==> src/rtl/card_select_ctrl.sv <==
// Card-select sequencer: synchronizes and debounces the 16-switch bank, decodes a one-hot
// card index and issues it on a confirm press. Optional macro CARD_MASK_EN adds avail_mask.
module card_select_ctrl #(
  parameter int unsigned DEBOUNCE_CYCLES = 50000,
  parameter int unsigned CNT_W           = 16
) (
  input  logic        clk,
  input  logic        rst,
  input  logic        sel_en,
  input  logic [15:0] switch,
  input  logic        btn_confirm,
  input  logic        sel_ready,
`ifdef CARD_MASK_EN
  input  logic [15:0] avail_mask,
`endif
  output logic        sel_valid,
  output logic [3:0]  sel_idx,
  output logic        sel_err,
  output logic        sel_armed
);

  localparam int unsigned SW_W  = 16;
  localparam int unsigned IDX_W = 4;

  typedef enum logic [2:0] {
    S_IDLE,
    S_SETTLE,
    S_ARMED,
    S_ERR,
    S_ISSUE,
    S_WAIT_REL
  } state_e;

  state_e           state_q;
  logic [SW_W-1:0]  sw_s1_q, sw_sync_q, sw_prev_q;
  logic             btn_s1_q, btn_sync_q, btn_prev_q;
  logic [CNT_W-1:0] cnt_q, cnt_d;
  logic             sel_valid_q, sel_err_q, sel_armed_q;
  logic [IDX_W-1:0] sel_idx_q;

  logic             sw_change_c, stable_c, btn_rise_c;
  logic             one_hot_c, legal_c, mask_change_c;
  logic [IDX_W-1:0] dec_idx_c;

  assign sw_change_c = (sw_sync_q != sw_prev_q);
  assign btn_rise_c  = btn_sync_q & ~btn_prev_q;
  // A count left over from the previous pattern must not qualify a freshly changed one.
  assign stable_c    = (cnt_q == CNT_W'(DEBOUNCE_CYCLES)) && !sw_change_c;

  // Debounce counter: clear on change, count up and saturate while unchanged.
  always_comb begin
    cnt_d = cnt_q;
    if (sw_change_c) begin
      cnt_d = '0;
    end else if (cnt_q != CNT_W'(DEBOUNCE_CYCLES)) begin
      cnt_d = cnt_q + CNT_W'(1);
    end
  end

  // One-hot decode of the synchronized pattern.
  always_comb begin
    dec_idx_c = '0;
    for (int i = 0; i < SW_W; i++) begin
      if (sw_sync_q[i]) dec_idx_c = IDX_W'(i);
    end
  end

  assign one_hot_c = (sw_sync_q != '0) && ((sw_sync_q & (sw_sync_q - SW_W'(1))) == '0);

`ifdef CARD_MASK_EN
  logic [SW_W-1:0] mask_prev_q;

  always_ff @(posedge clk) begin
    if (rst) mask_prev_q <= '0;
    else     mask_prev_q <= avail_mask;
  end

  assign legal_c       = one_hot_c && avail_mask[dec_idx_c];
  assign mask_change_c = one_hot_c && (avail_mask[dec_idx_c] != mask_prev_q[dec_idx_c]);
`else
  assign legal_c       = one_hot_c;
  assign mask_change_c = 1'b0;
`endif

  // Synchronizers, debounce state and the selection FSM with registered outputs.
  always_ff @(posedge clk) begin
    if (rst) begin
      state_q     <= S_IDLE;
      sw_s1_q     <= '0;
      sw_sync_q   <= '0;
      sw_prev_q   <= '0;
      btn_s1_q    <= 1'b0;
      btn_sync_q  <= 1'b0;
      btn_prev_q  <= 1'b0;
      cnt_q       <= '0;
      sel_valid_q <= 1'b0;
      sel_err_q   <= 1'b0;
      sel_armed_q <= 1'b0;
      sel_idx_q   <= '0;
    end else begin
      sw_s1_q     <= switch;
      sw_sync_q   <= sw_s1_q;
      sw_prev_q   <= sw_sync_q;
      btn_s1_q    <= btn_confirm;
      btn_sync_q  <= btn_s1_q;
      btn_prev_q  <= btn_sync_q;
      cnt_q       <= cnt_d;
      sel_valid_q <= 1'b0;
      sel_err_q   <= 1'b0;
      sel_armed_q <= 1'b0;

      case (state_q)
        S_IDLE: begin
          if (sel_en) state_q <= S_SETTLE;
        end
        S_SETTLE: begin
          if (!sel_en) begin
            state_q <= S_IDLE;
          end else if (stable_c) begin
            if (legal_c) begin
              state_q     <= S_ARMED;
              sel_armed_q <= 1'b1;
              sel_idx_q   <= dec_idx_c;
            end else begin
              state_q   <= S_ERR;
              sel_err_q <= 1'b1;
            end
          end
        end
        S_ARMED: begin
          if (!sel_en) begin
            state_q <= S_IDLE;
          end else if (sw_change_c || mask_change_c) begin
            state_q <= S_SETTLE;
          end else if (btn_rise_c) begin
            state_q     <= S_ISSUE;
            sel_valid_q <= 1'b1;
          end else begin
            sel_armed_q <= 1'b1;
          end
        end
        S_ERR: begin
          if (!sel_en) begin
            state_q <= S_IDLE;
          end else if (sw_change_c || mask_change_c) begin
            state_q <= S_SETTLE;
          end else begin
            sel_err_q <= 1'b1;
          end
        end
        S_ISSUE: begin
          if (sel_valid_q && sel_ready) begin
            state_q <= S_WAIT_REL;
          end else begin
            sel_valid_q <= 1'b1;
          end
        end
        S_WAIT_REL: begin
          // Hold here until the button is released so one press yields one transfer.
          if (!btn_sync_q) state_q <= sel_en ? S_SETTLE : S_IDLE;
        end
        default: state_q <= S_IDLE;
      endcase
    end
  end

  assign sel_valid = sel_valid_q;
  assign sel_idx   = sel_idx_q;
  assign sel_err   = sel_err_q;
  assign sel_armed = sel_armed_q;

endmodule

==> config.mk <==
export PLATFORM = ihp-sg13g2
export DESIGN_NAME = card_select_ctrl
export DESIGN_NICKNAME = d
export VERILOG_FILES = /design/src/rtl/card_select_ctrl.sv
export SDC_FILE = /design/constraint.sdc
export NUM_CORES = 1
export LEC_CHECK = 0
export BUFFER_PORTS_ARGS = -buffer_cell sg13g2_buf_2
export CORE_MARGIN = 35
export CORE_UTILIZATION = 50
export DETAILED_ROUTE_END_ITERATION = 12
export PLACE_DENSITY = 0.82
export SYNTH_ARGS = -nofsm -noshare
export SYNTH_HDL_FRONTEND = slang
export SYNTH_SLANG_ARGS = --single-unit
==> constraint.sdc <==
create_clock -name clk -period 1.9 [get_ports clk]
set_input_delay 0.095 -clock clk [delete_from_list [all_inputs] [get_ports clk]]
set_output_delay 0.095 -clock clk [all_outputs]
set_load 0.05 [all_outputs]
Word-level counts from Yosys, hierarchy flattened:

Index checks and enable logic that the tools add are counted.
W data, S select, Z words.

* register bits after elaboration: 77
* input bits: 21
* output and inout bits: 7
* word-level logic and storage cells: 87

* $add $sub $neg: 2
* equal/unequal tests: 14
* multiplexer cells: 46
* bitwise logic cells: 3
* reduce and logical (&&, ||, !) cells: 10

Operators with widths (number)
* $mux W4: 14
* $mux W3: 10
* $mux W1: 18
* $pmux W3 S6: 1
* $add A16 B1 Y16 const B: 1
* $and A16 B16 Y16: 1
* $eq A16 B16 Y1 const B: 1
* $logic_not A16 Y1: 1
* $ne A16 B16 Y1: 1
* $ne A16 B16 Y1 const B: 1
* $reduce_bool A16 Y1: 1
* $sub A16 B1 Y16 const B: 1
* $eq A3 B2 Y1 const B: 2
* $eq A3 B3 Y1 const B: 2
* $ne A2 B2 Y1 const B: 3
* $ne A3 B3 Y1 const B: 2
* $pmux W1 S2: 3
* $reduce_and A6 Y1: 1
* $ne A4 B4 Y1 const B: 1
* $reduce_and A4 Y1: 1
* $eq A3 B1 Y1 const B: 1
* $logic_and A1 B1 Y1: 3
* $logic_not A3 Y1: 1
* $reduce_or A2 Y1: 1
* 3 further kinds: 3

Logic depth before layout (Yosys ltp):

Gate-level depths: netlist of the first run.

* word-level depth: 15
* mapped depth: 9
* gate-level depth less buffers: 6

Least setup slack after synthesis of the first run:

Ideal clock, no wire load.

* path kind: reg-to-reg
* start: reg sw_sync_q[9]
* end: reg sel_idx_q[0], in the netlist sel_idx[0]
* setup time: 140 ps
* arrival: 1246 ps
* required time: 1760 ps
* slack: 514 ps
* stages on the path, launching flop included: 7
* path buffers: 0
* clock period less this slack: 1386 ps
* path through: dfrbpq_1 nor4_2 o21ai_1 a221oi_1 and4_2 nand3_1 a221oi_1

* longest elaborated chain between the ends: 7
* elaborated cells between the ends (all ways): 16
* classes of those cells: 1 x add/sub; 1 x eq/ne; 7 x mux; 1 x bitwise; 6 x reduce/logical

RTL lines
* start: declaration: line 35 `logic [SW_W-1:0] sw_s1_q, sw_sync_q, sw_prev_q;`
* start signal: assignment: line 102 `sw_sync_q <= sw_s1_q;`
* branches (longest 7 deep; another with $sub A16 B1 Y16)
* end signal: assignment: line 123 `sel_idx_q <= dec_idx_c;`
* end: declaration: line 39 `logic [IDX_W-1:0] sel_idx_q;`

Parallel ways; which one is timed is not known.
A chain may end at the register's enable or synchronous reset.

Final worst setup path of the first run:

* start: reg sw_sync_q[4]
* end: reg sel_idx_q[0], in the netlist sel_idx[0]

* longest elaborated chain between the ends: 12
* elaborated cells between the ends (all ways): 21
* classes of those cells: 1 x add/sub; 1 x eq/ne; 12 x mux; 1 x bitwise; 6 x reduce/logical

RTL lines
* branches (longest 12 deep; another with $sub A16 B1 Y16)

Parallel ways; which one is timed is not known.

==> flow_summary.toml, run 1 <==
[power_and_ir_drop]
fin_total_pwr_uw = 3500
p_leak_uw = 0.295
power.switching_uw = 523
ir_worst_vdd_mv = 4.29
power_density_mw_per_mm2 = 450
p_sw_share_pct = 14.9
seqPwrFrac_pct = 64.8
pwr-share-comb_pct = 5.6
p_int_uw = 2980
p_clk_share_pct = 29.6

[routing]
viasPerCell = 5.19
routed_wl_um = 9350
dr.pass1.iters = 4
wl_per_cell_um = 19.6
wl_metal3_um = 3990
drc = 0
route.metal4.wl_um = 254
vias = 2477
final_antenna_net_count = 0
wl_metal2_um = 5090
drt_iter0_markers = 94

[placed_design]
pre_cts_ws_ns = 0.323
gp_congestion = 0.495
post-dp-hpwl_um = 6980
port_buffers = 27

[cts]
clock_sinks = 77
cts.clk_slew.worst_paths_ns = 0.03
cts-buffers-inserted = 17
htreeDepth = 4
insertion_delay_ns = 0.33
cts-root-buf = "buf_4"
cts_setup_buffers = 0
cts_buffer_depth = 2
cts_tree = "built"

[worst_setup_path]
max_stage_delay_ns = 0.25
crit_buf_inv = 0
crit_type = "reg -> reg"
worst-path-max-fanout = 8
worstSetupStartpointType = "flip-flop"
crit_chain = "xor2_1, nor4_1, nand4_1, nor2b_1, nand3_1, a221oi_1"
crit_required_ns = 2.09
cpMaxStageDelayCell = "nand3_1"
cp.arrival_ns = 1.78
critPathTopFamily = "simple AND/OR/NAND/NOR gates"
cp-end-kind = "flip-flop"

[floorplanning]
die_w_um = 182
start_util_pct = 53.1
die-area_mm2 = 0.0332
die_y_um = 182
coreArea_mm2 = 0.0118
num_tap_cells = 0
io_pins = 28
rows = 28

[synth]
yosysWarnings = 1
yosysSeqAreaShare_pct = 60.0
ys_types = 29
yosys.area.top_type = "dfrbpq_1"
synth_ff_type = "dfrbpq_1"
synthCells = 335
synth.top_cell.area_share_pct = 60.0
synth_area_mm2 = 0.00629
synth_area_per_cell_um2 = 18.8
synth-seq-cells = 77
yosys-top-cells-area = "dfrbpq_1 (60%), nor2b_1 (7.8%), xor2_1 (6.5%), nor2_1 (4.4%), a21oi_1 (2.5%)"

[global_route]
antenna_found_initial = 0
grt_overflow_total = 0
grtUsageTotal_pct = 3.84
grt_max_degree = 17
grt_pass1_wl_um = 14800
grt_pass1_vias = 2465

[timing]
worst_slack_ns = 0.303
period_needed_ns = 1.60
drv_fanout = 1
rsz0062_at_grt = "false"
finalClockSkew_ns = 0.00330
achievable-frequency_mhz = 626
maxSlewViolCount = 0
finalHoldViolCount = 0
fin_tns_setup_ns = 0
worst_pin_slew_ns = 0.307
setup_viol = 0
slew_headroom_pct = 87.8
period_share_pct = 84.0

[final_layout]
area_growth_pct = 23.7
insertedDiodeCount = 0
utilization_pct = 65.7
drive_above_1_share_pct = 10.1
final_cell_mix = "dfrbpq_1 (77), tiehi (77), nor2b_1 (54)"
fin_nets = 497

[outcome]
status = "finished with violations"
violations = "max-fanout violations"

[flow_run]
cap_violations = 0

[min_path]
hp-class = "in -> reg"
## metal layers
metal   track usage (%)  up-vias  part of all wire (%)
Metal4            0.143        2                   2.7
Metal1                -     1381                     -
Metal5                0        -                 0.032
Metal3             6.18       58                    43
Metal2             9.38     1036                    54
## cells in the mapped netlist (all sizes together), types with 3 or more instances
master	n
a221oi	3
nor3	7
nor2b	54
and4	4
xnor2	4
nor4	12
xor2	28
or2	4
nand3	8
nand4	5
and2	7
mux2	5
inv	12
buf	11
o21ai	15
a21oi	17
nor2	38
nand2b	5
nand2	14
dfrbpq	77
## state kept, by name, summed over array words and instances, names as in the netlist, 3 cells and up
| register | cells |
|---|---|
| sw_sync_q | 16 |
| sw_s1_q | 16 |
| sw_prev_q | 16 |
| cnt_q | 16 |
| sel_idx | 4 |
| state_q | 3 |
## final timing paths
| path | startpoint | endpoint | slack (ns) | cells after the start |
|---|---|---|---|---|
| hold / removal | rst | sel_valid$_SDFF_PP0_ | 0.02 | 3 |
| hold reg to reg | sw_s1_q[2]$_SDFF_PP0_ | sw_sync_q[2]$_SDFF_PP0_ | 0.26 | 1 |
| setup / recovery | sw_sync_q[4]$_SDFF_PP0_ | sel_idx[0]$_SDFFE_PP0P_ | 0.30 | 6 |
| setup reg to reg | sw_sync_q[4]$_SDFF_PP0_ | sel_idx[0]$_SDFFE_PP0P_ | 0.30 | 6 |
## area by class of cell
cell class              count  area (um2)
fillers                   580        4060
flip-flops and latches     77        3770
inverters                  12        65.3
multi-input cells         234        2360
clock buffers              17         392
clock inverters             3        16.3
repair buffers             57         617
tie cells                  77         559
## what timing repair did
| action | CTS | global route |
|---|---|---|
| endpoints found under the hold margin | 17 | 0 |
| hold buffers | 17 | 0 |
| resized for setup | 0 | 0 |
## worst min-delay path, cell delays in order
cell	delay, ns
buf_2	0.09
nor2_1	0.06
nor2b_1	0.07
## kinds of logic (layout without fill, tap and decap cells)
group,count (synthesis),after routing,synth area share [%]
other cells,1,77,0.115
mux,5,5,1.44
xor+xnor,32,32,7.39
simple gates,159,159,22.7
compound gates,38,38,5.89
flops,77,77,60.0
buf+inv,23,89,2.45
## through the flow
stage | hold WS [ns] | cell area, um2 | std cells
2_1_floorplan | 0.185 | 6840 | 411
3_3_place_gp | 0.247 | 7090 | 440
3_5_place_dp | 0.248 | 7090 | 440
4_1_cts | 0.00566 | 7780 | 477
5_1_grt | 0.00901 | 7780 | 477
6_report | 0.0209 | 7780 | 477
## power groups by stage
stage | Clock, uW | Combinational [uW] | Sequential (uW)
after floorplan | 0 | 131 | 2280
after global placement | 0 | 164 | 2290
after detailed placement | 0 | 168 | 2290
after CTS | 1070 | 190 | 2270
after global routing | 1120 | 215 | 2270
final | 1040 | 195 | 2270
No activity file was read; power rests on OpenSTA's default activity.
==> run 2: changes to the inputs <==
PLACE_DENSITY = 0.85   (was 0.82)
clock period = 1.4 ns   (was 1.9 ns; I/O delays follow)
==> run 2 against run 1 <==
Net effect:
- the run ends with max-fanout violations, negative setup slack unresolved
- combinational power rose by 60%
- power increased by 37%
- clock skew increased by 0.0047 ns
- via count grew 4.6%
- routed wire length rose by 6.8%
- clock-buffer cell count stayed put
- critical path type unchanged
- non-clock buffer count rose by 28
- register-to-register slack got worse by 0.31 ns
==> flow_summary.toml, run 2 (synthesis results as in run 1) <==
[placed_design]
port_buffers = 27
place_area_mm2 = 0.00729
post-dp-hpwl_um = 7240
gp_congestion = 0.497
dp.cells = 464

[timing]
period_share_pct = 101
drv_fanout = 1
rsz0062_at_grt = "true"
slew_headroom_pct = 91.3
fin_tns_setup_ns = -0.0180
period_needed_ns = 1.41
maxSlewViolCount = 0
setup_viol = 3
worst_pin_slew_ns = 0.219
finalHoldViolCount = 0
finalClockSkew_ns = 0.00799
achievable-frequency_mhz = 709
worst_slack_ns = -0.0112

[final_layout]
final_common_cell = "tiehi"
multiInputGateArea_mm2 = 0.00248
final_cell_mix = "tiehi (77), dfrbpq_1 (68), nor2b_1 (53)"
fin_cells = 505
nFillCells = 514
regArea_mm2 = 0.00379
area_growth_pct = 30.3
drive_above_1_share_pct = 17.4
final_area_mm2 = 0.00820
utilization_pct = 69.2
insertedDiodeCount = 0
fin_nets = 525

[power_and_ir_drop]
seqPwrFrac_pct = 64.2
p_clk_share_pct = 29.3
pwr-share-comb_pct = 6.5
power_density_mw_per_mm2 = 585
p_leak_uw = 0.285
ir_worst_vdd_mv = 7.43
p_sw_share_pct = 15.0
power.switching_uw = 721
p_int_uw = 4070

[worst_setup_path]
worst-path-max-fanout = 7
cp-end-kind = "flip-flop"
cpMaxStageDelayCell = "dfrbpq_1"
crit_chain = "nor3_2, o21ai_1, a221oi_1, and4_2, nand3_1, buf_2, mux2_1"
crit_type = "reg -> reg"
crit_required_ns = 1.61
worst-r2r-cell-count = 7
critPathTopFamily = "simple AND/OR/NAND/NOR gates"
r2r_setup_slack_ns = -0.01
crit_path_start = "sw_sync_q[15]$_SDFF_PP0_"
max_stage_delay_ns = 0.25
r2r-start = "sw_sync_q[15]$_SDFF_PP0_"
r2r_end = "sel_idx[3]$_SDFFE_PP0P_"
cp.arrival_ns = 1.62
worstSetupStartpointType = "flip-flop"
crit_buf_inv = 1

[floorplanning]
die_y_um = 182
rows = 28
start_util_pct = 53.1
coreArea_mm2 = 0.0118
die-area_mm2 = 0.0332
num_tap_cells = 0
die_w_um = 182
io_pins = 28

[routing]
vias = 2592
wl_per_cell_um = 19.8
final_antenna_net_count = 0
drc = 0
drt_iter0_markers = 166
dr.pass1.iters = 4
routed_wl_um = 9990
viasPerCell = 5.13

[outcome]
violations = "max-fanout violations, negative setup slack"
status = "finished with violations"

[min_path]
min_path_cells = 5
hp-class = "in -> reg"
holdPathEnd = "sel_valid$_SDFF_PP0_"
hp-start = "sel_ready"

[global_route]
grt_pass1_vias = 2656
grt_max_degree = 17
grt_overflow_total = 0
antenna_found_initial = 0
grtUsageTotal_pct = 4.02
grt_pass1_wl_um = 15600

[cts]
clock_sinks = 77
cts_buffer_depth = 2
cts_tree = "built"
insertion_delay_ns = 0.33
htreeDepth = 4
cts.clk_slew.worst_paths_ns = 0.03
cts-root-buf = "buf_4"
cts-buffers-inserted = 17

[flow_run]
cap_violations = 0
## run 2: cell types whose count changed in the layout (fill, tap and decap cells not counted), sizes merged
cell / delta
buf: +26
dlygate4sd3: +2
## run 2: worst reg2reg max path: stages (launching register included)
cell and delay [ns]:
dfrbpq_1 0.25, nor3_2 0.14, o21ai_1 0.09, a221oi_1 0.20
and4_2 0.24, nand3_1 0.11, buf_2 0.12, mux2_1 0.14
## run 2: layout make-up
class	count	share of cell area [%]
Multi-Input combinational cell	234	30.3
Clock inverter	3	0.199
Sequential cell	77	46.2
Tie cell	77	6.82
Clock buffer	17	4.78
Timing Repair Buffer	85	10.9
Inverter	12	0.797
## run 2: how the worst max path moves through the flow
stage / endpoint / slack, ns / cells past startpoint
after floorplan: sel_idx[0]$_SDFFE_PP0P_ / 0.01 / 6
after global placement: state_q[0]$_SDFFE_PP0P_ / -0.03 / 8
after detailed placement: state_q[2]$_SDFFE_PP0P_ / -0.07 / 8
after CTS: sel_idx[3]$_SDFFE_PP0P_ / 0.005 / 9
after global routing: sel_idx[3]$_SDFFE_PP0P_ / -0.09 / 8
final: sel_idx[3]$_SDFFE_PP0P_ / -0.01 / 7
## run 2: through the flow
stage	worst slack [ns]	power, uW	hold slack (ns)
after floorplan	0.0139	3270	0.160
after global placement	-0.0268	3340	0.223
after detailed placement	-0.0673	3350	0.224
after CTS	0.00457	4800	0.0375
after global routing	-0.0871	4940	0.0479
final	-0.0112	4790	0.0509
## run 2: power groups by stage
| stage | Sequential, uW | Combinational, uW | Clock, uW |
|---|---|---|---|
| finish | 3080 | 312 | 1400 |
| global route | 3080 | 340 | 1520 |
| detailed placement | 3100 | 250 | 0 |
| floorplan | 3100 | 177 | 0 |
| global placement | 3100 | 243 | 0 |
| CTS | 3070 | 291 | 1440 |
## run 2: layer usage
layer / wire [um] / part of all wire (%) / global-route usage (%)
Metal2: 5570 / 56 / 10.2
Metal3: 4100 / 41 / 6.24
Metal4: 317 / 3.2 / 0.0778
Metal5: 0 / 0 / 0
## run 2: repair_timing
action | 4_1_cts | 5_1_grt
setup buffers | 1 | 1
hold buffers | 19 | 0
endpoints found under the setup margin | 18 | 25
pin swaps | 5 | 18
resized for setup | 10 | 25
endpoints found under the hold margin | 19 | 0
==> run 3: changes to the inputs <==
GPL_TIMING_DRIVEN = 0   (was default)
SKIP_LAST_GASP = 1   (was default)
==> run 3 against run 2 <==
Net effect:
- the run still ends with max-fanout violations, negative setup slack unresolved
- combinational power up 7.7%
- worst setup slack worse by 0.13 ns
- via count is 4.9% higher
- critical path type unchanged
==> flow_summary.toml, run 3 (synthesis results as in run 1) <==
[timing]
period_needed_ns = 1.54
finalHoldViolCount = 0
worst_slack_ns = -0.142
worst_pin_slew_ns = 0.238
slew_headroom_pct = 90.5
maxSlewViolCount = 0
period_share_pct = 110
achievable-frequency_mhz = 649
setup_viol = 6
drv_fanout = 1
fin_hold_ws_ns = 0.0475
rsz0062_at_grt = "true"
finalClockSkew_ns = 0.00439

[routing]
final_antenna_net_count = 0
vias = 2719
viasPerCell = 5.29
routed_wl_um = 10900
drc = 0
drt_iter0_markers = 152
dr.pass1.iters = 4
wl_per_cell_um = 21.2

[final_layout]
nFillCells = 501
final_cell_mix = "tiehi (77), dfrbpq_1 (65), nor2b_1 (53)"
final_area_mm2 = 0.00836
drive_above_1_share_pct = 18.1
fin_nets = 534
final_common_cell = "tiehi"
insertedDiodeCount = 0
area_growth_pct = 32.9
utilization_pct = 70.6

[worst_setup_path]
cp-end-kind = "flip-flop"
crit_required_ns = 1.62
worst-path-max-fanout = 6
crit_type = "reg -> reg"
r2r-start = "sw_sync_q[10]$_SDFF_PP0_"
cpMaxStageDelayCell = "and4_2"
cp.arrival_ns = 1.76
crit_chain = "nor4_2, o21ai_1, a221oi_1, and4_2, nand3_1, buf_4, mux2_1"
max_stage_delay_ns = 0.25
r2r_setup_slack_ns = -0.14
worstSetupStartpointType = "flip-flop"
worst-r2r-cell-count = 7
r2r_end = "sel_idx[3]$_SDFFE_PP0P_"

[cts]
htreeDepth = 4
cts-root-buf = "buf_4"
cts_buffer_depth = 2
cts-buffers-inserted = 17
cts_tree = "built"
clock_sinks = 77
cts.clk_slew.worst_paths_ns = 0.03
insertion_delay_ns = 0.34

[floorplanning]
rows = 28
coreArea_mm2 = 0.0118
num_tap_cells = 0
start_util_pct = 53.1
die-area_mm2 = 0.0332
io_pins = 28
die_w_um = 182
die_y_um = 182

[global_route]
grt_overflow_total = 0
grt_max_degree = 17
antenna_found_initial = 0
grt_pass1_vias = 2604
grt_pass1_wl_um = 16400
grtUsageTotal_pct = 4.27

[placed_design]
port_buffers = 27
place_area_mm2 = 0.00715
post-dp-hpwl_um = 7170
gp_congestion = 0.497
pre_cts_ws_ns = -0.401

[flow_run]
cap_violations = 0

[power_and_ir_drop]
power_density_mw_per_mm2 = 579
ir_worst_vdd_mv = 5.44
p_leak_uw = 0.278
fin_total_pwr_uw = 4840

[min_path]
min_path_cells = 5
hp-start = "sel_ready"
hp-class = "in -> reg"
holdPathEnd = "sel_valid$_SDFF_PP0_"

[outcome]
violations = "max-fanout violations, negative setup slack"
status = "finished with violations"
==> run 3: changes by cell type in the layout (fill, tap and decap cells not counted) <==
cell | previous run | this run
buf_1 | 25 | 37
buf_16 | 0 | 1
buf_2 | 37 | 31
buf_4 | 4 | 2
buf_8 | 17 | 21
dfrbpq_1 | 68 | 65
dfrbpq_2 | 9 | 12
nor2_1 | 35 | 29
nor2_2 | 3 | 9
nor4_1 | 3 | 4
nor4_2 | 9 | 8
==> run 3: area by class of cell <==
type	count	area, um2	area share [%]
repair buffers	84	931	11.1
clock inverters	3	16.3	0.195
flip-flops and latches	77	3790	45.4
plain buffers	10	107	1.28
inverters	12	65.3	0.782
tie cells	77	559	6.69
multi-input cells	234	2490	29.8
clock buffers	17	392	4.69
==> run 3: metal layers <==
metal / up-vias / track usage (%) / wire length [um]
Metal1: 1454 / - / -
Metal2: 1132 / 11.3 / 6000
Metal3: 133 / 6.15 / 4170
Metal4: 0 / 0.169 / 710
Metal5: - / 0 / 0
==> run 3: stage by stage <==
stage,TNS (ns),cells
final,-0.626,514
after CTS,-0.0156,497
after detailed placement,-6.24,447
after global placement,-2.58,438
after floorplan,0,411
after global routing,-1.45,514
==> run 3: where the power goes <==
group,total (uW),internal (uW),switching [uW]
Combinational,336,171,164
Clock,1420,867,555
Sequential,3080,3050,34.6
==> run 3: worst max path at each step <==
stage,start,to
6_report,sw_sync_q[10]$_SDFF_PP0_,sel_idx[3]$_SDFFE_PP0P_
2_1_floorplan,sw_sync_q[9]$_SDFF_PP0_,sel_idx[0]$_SDFFE_PP0P_
5_1_grt,sw_sync_q[10]$_SDFF_PP0_,sel_idx[3]$_SDFFE_PP0P_
3_3_place_gp,sw_sync_q[4]$_SDFF_PP0_,sel_idx[0]$_SDFFE_PP0P_
4_1_cts,sw_sync_q[13]$_SDFF_PP0_,sel_idx[3]$_SDFFE_PP0P_
3_5_place_dp,sw_sync_q[3]$_SDFF_PP0_,cnt_q[14]$_SDFFE_PP0P_
==> run 3: repair_timing <==
| action | in CTS | in global routing |
|---|---|---|
| cloned | 0 | 0 |
| setup endpoints to repair | 26 | 26 |
| setup buffers | 12 | 17 |
| hold buffers | 19 | 0 |
| gates resized for setup | 33 | 17 |
| hold endpoints to repair | 18 | 0 |
| pin swaps | 7 | 24 |
==> run 3: worst max-delay path: cells and delay by family, from the launching register on <==
kind	cells	cell delay [ns]
buffers and inverters	1	0.12
multiplexers	1	0.13
AND/OR/NAND/NOR	3	0.61
flip-flops	1	0.22
AO/OA/AOI/OAI	2	0.35
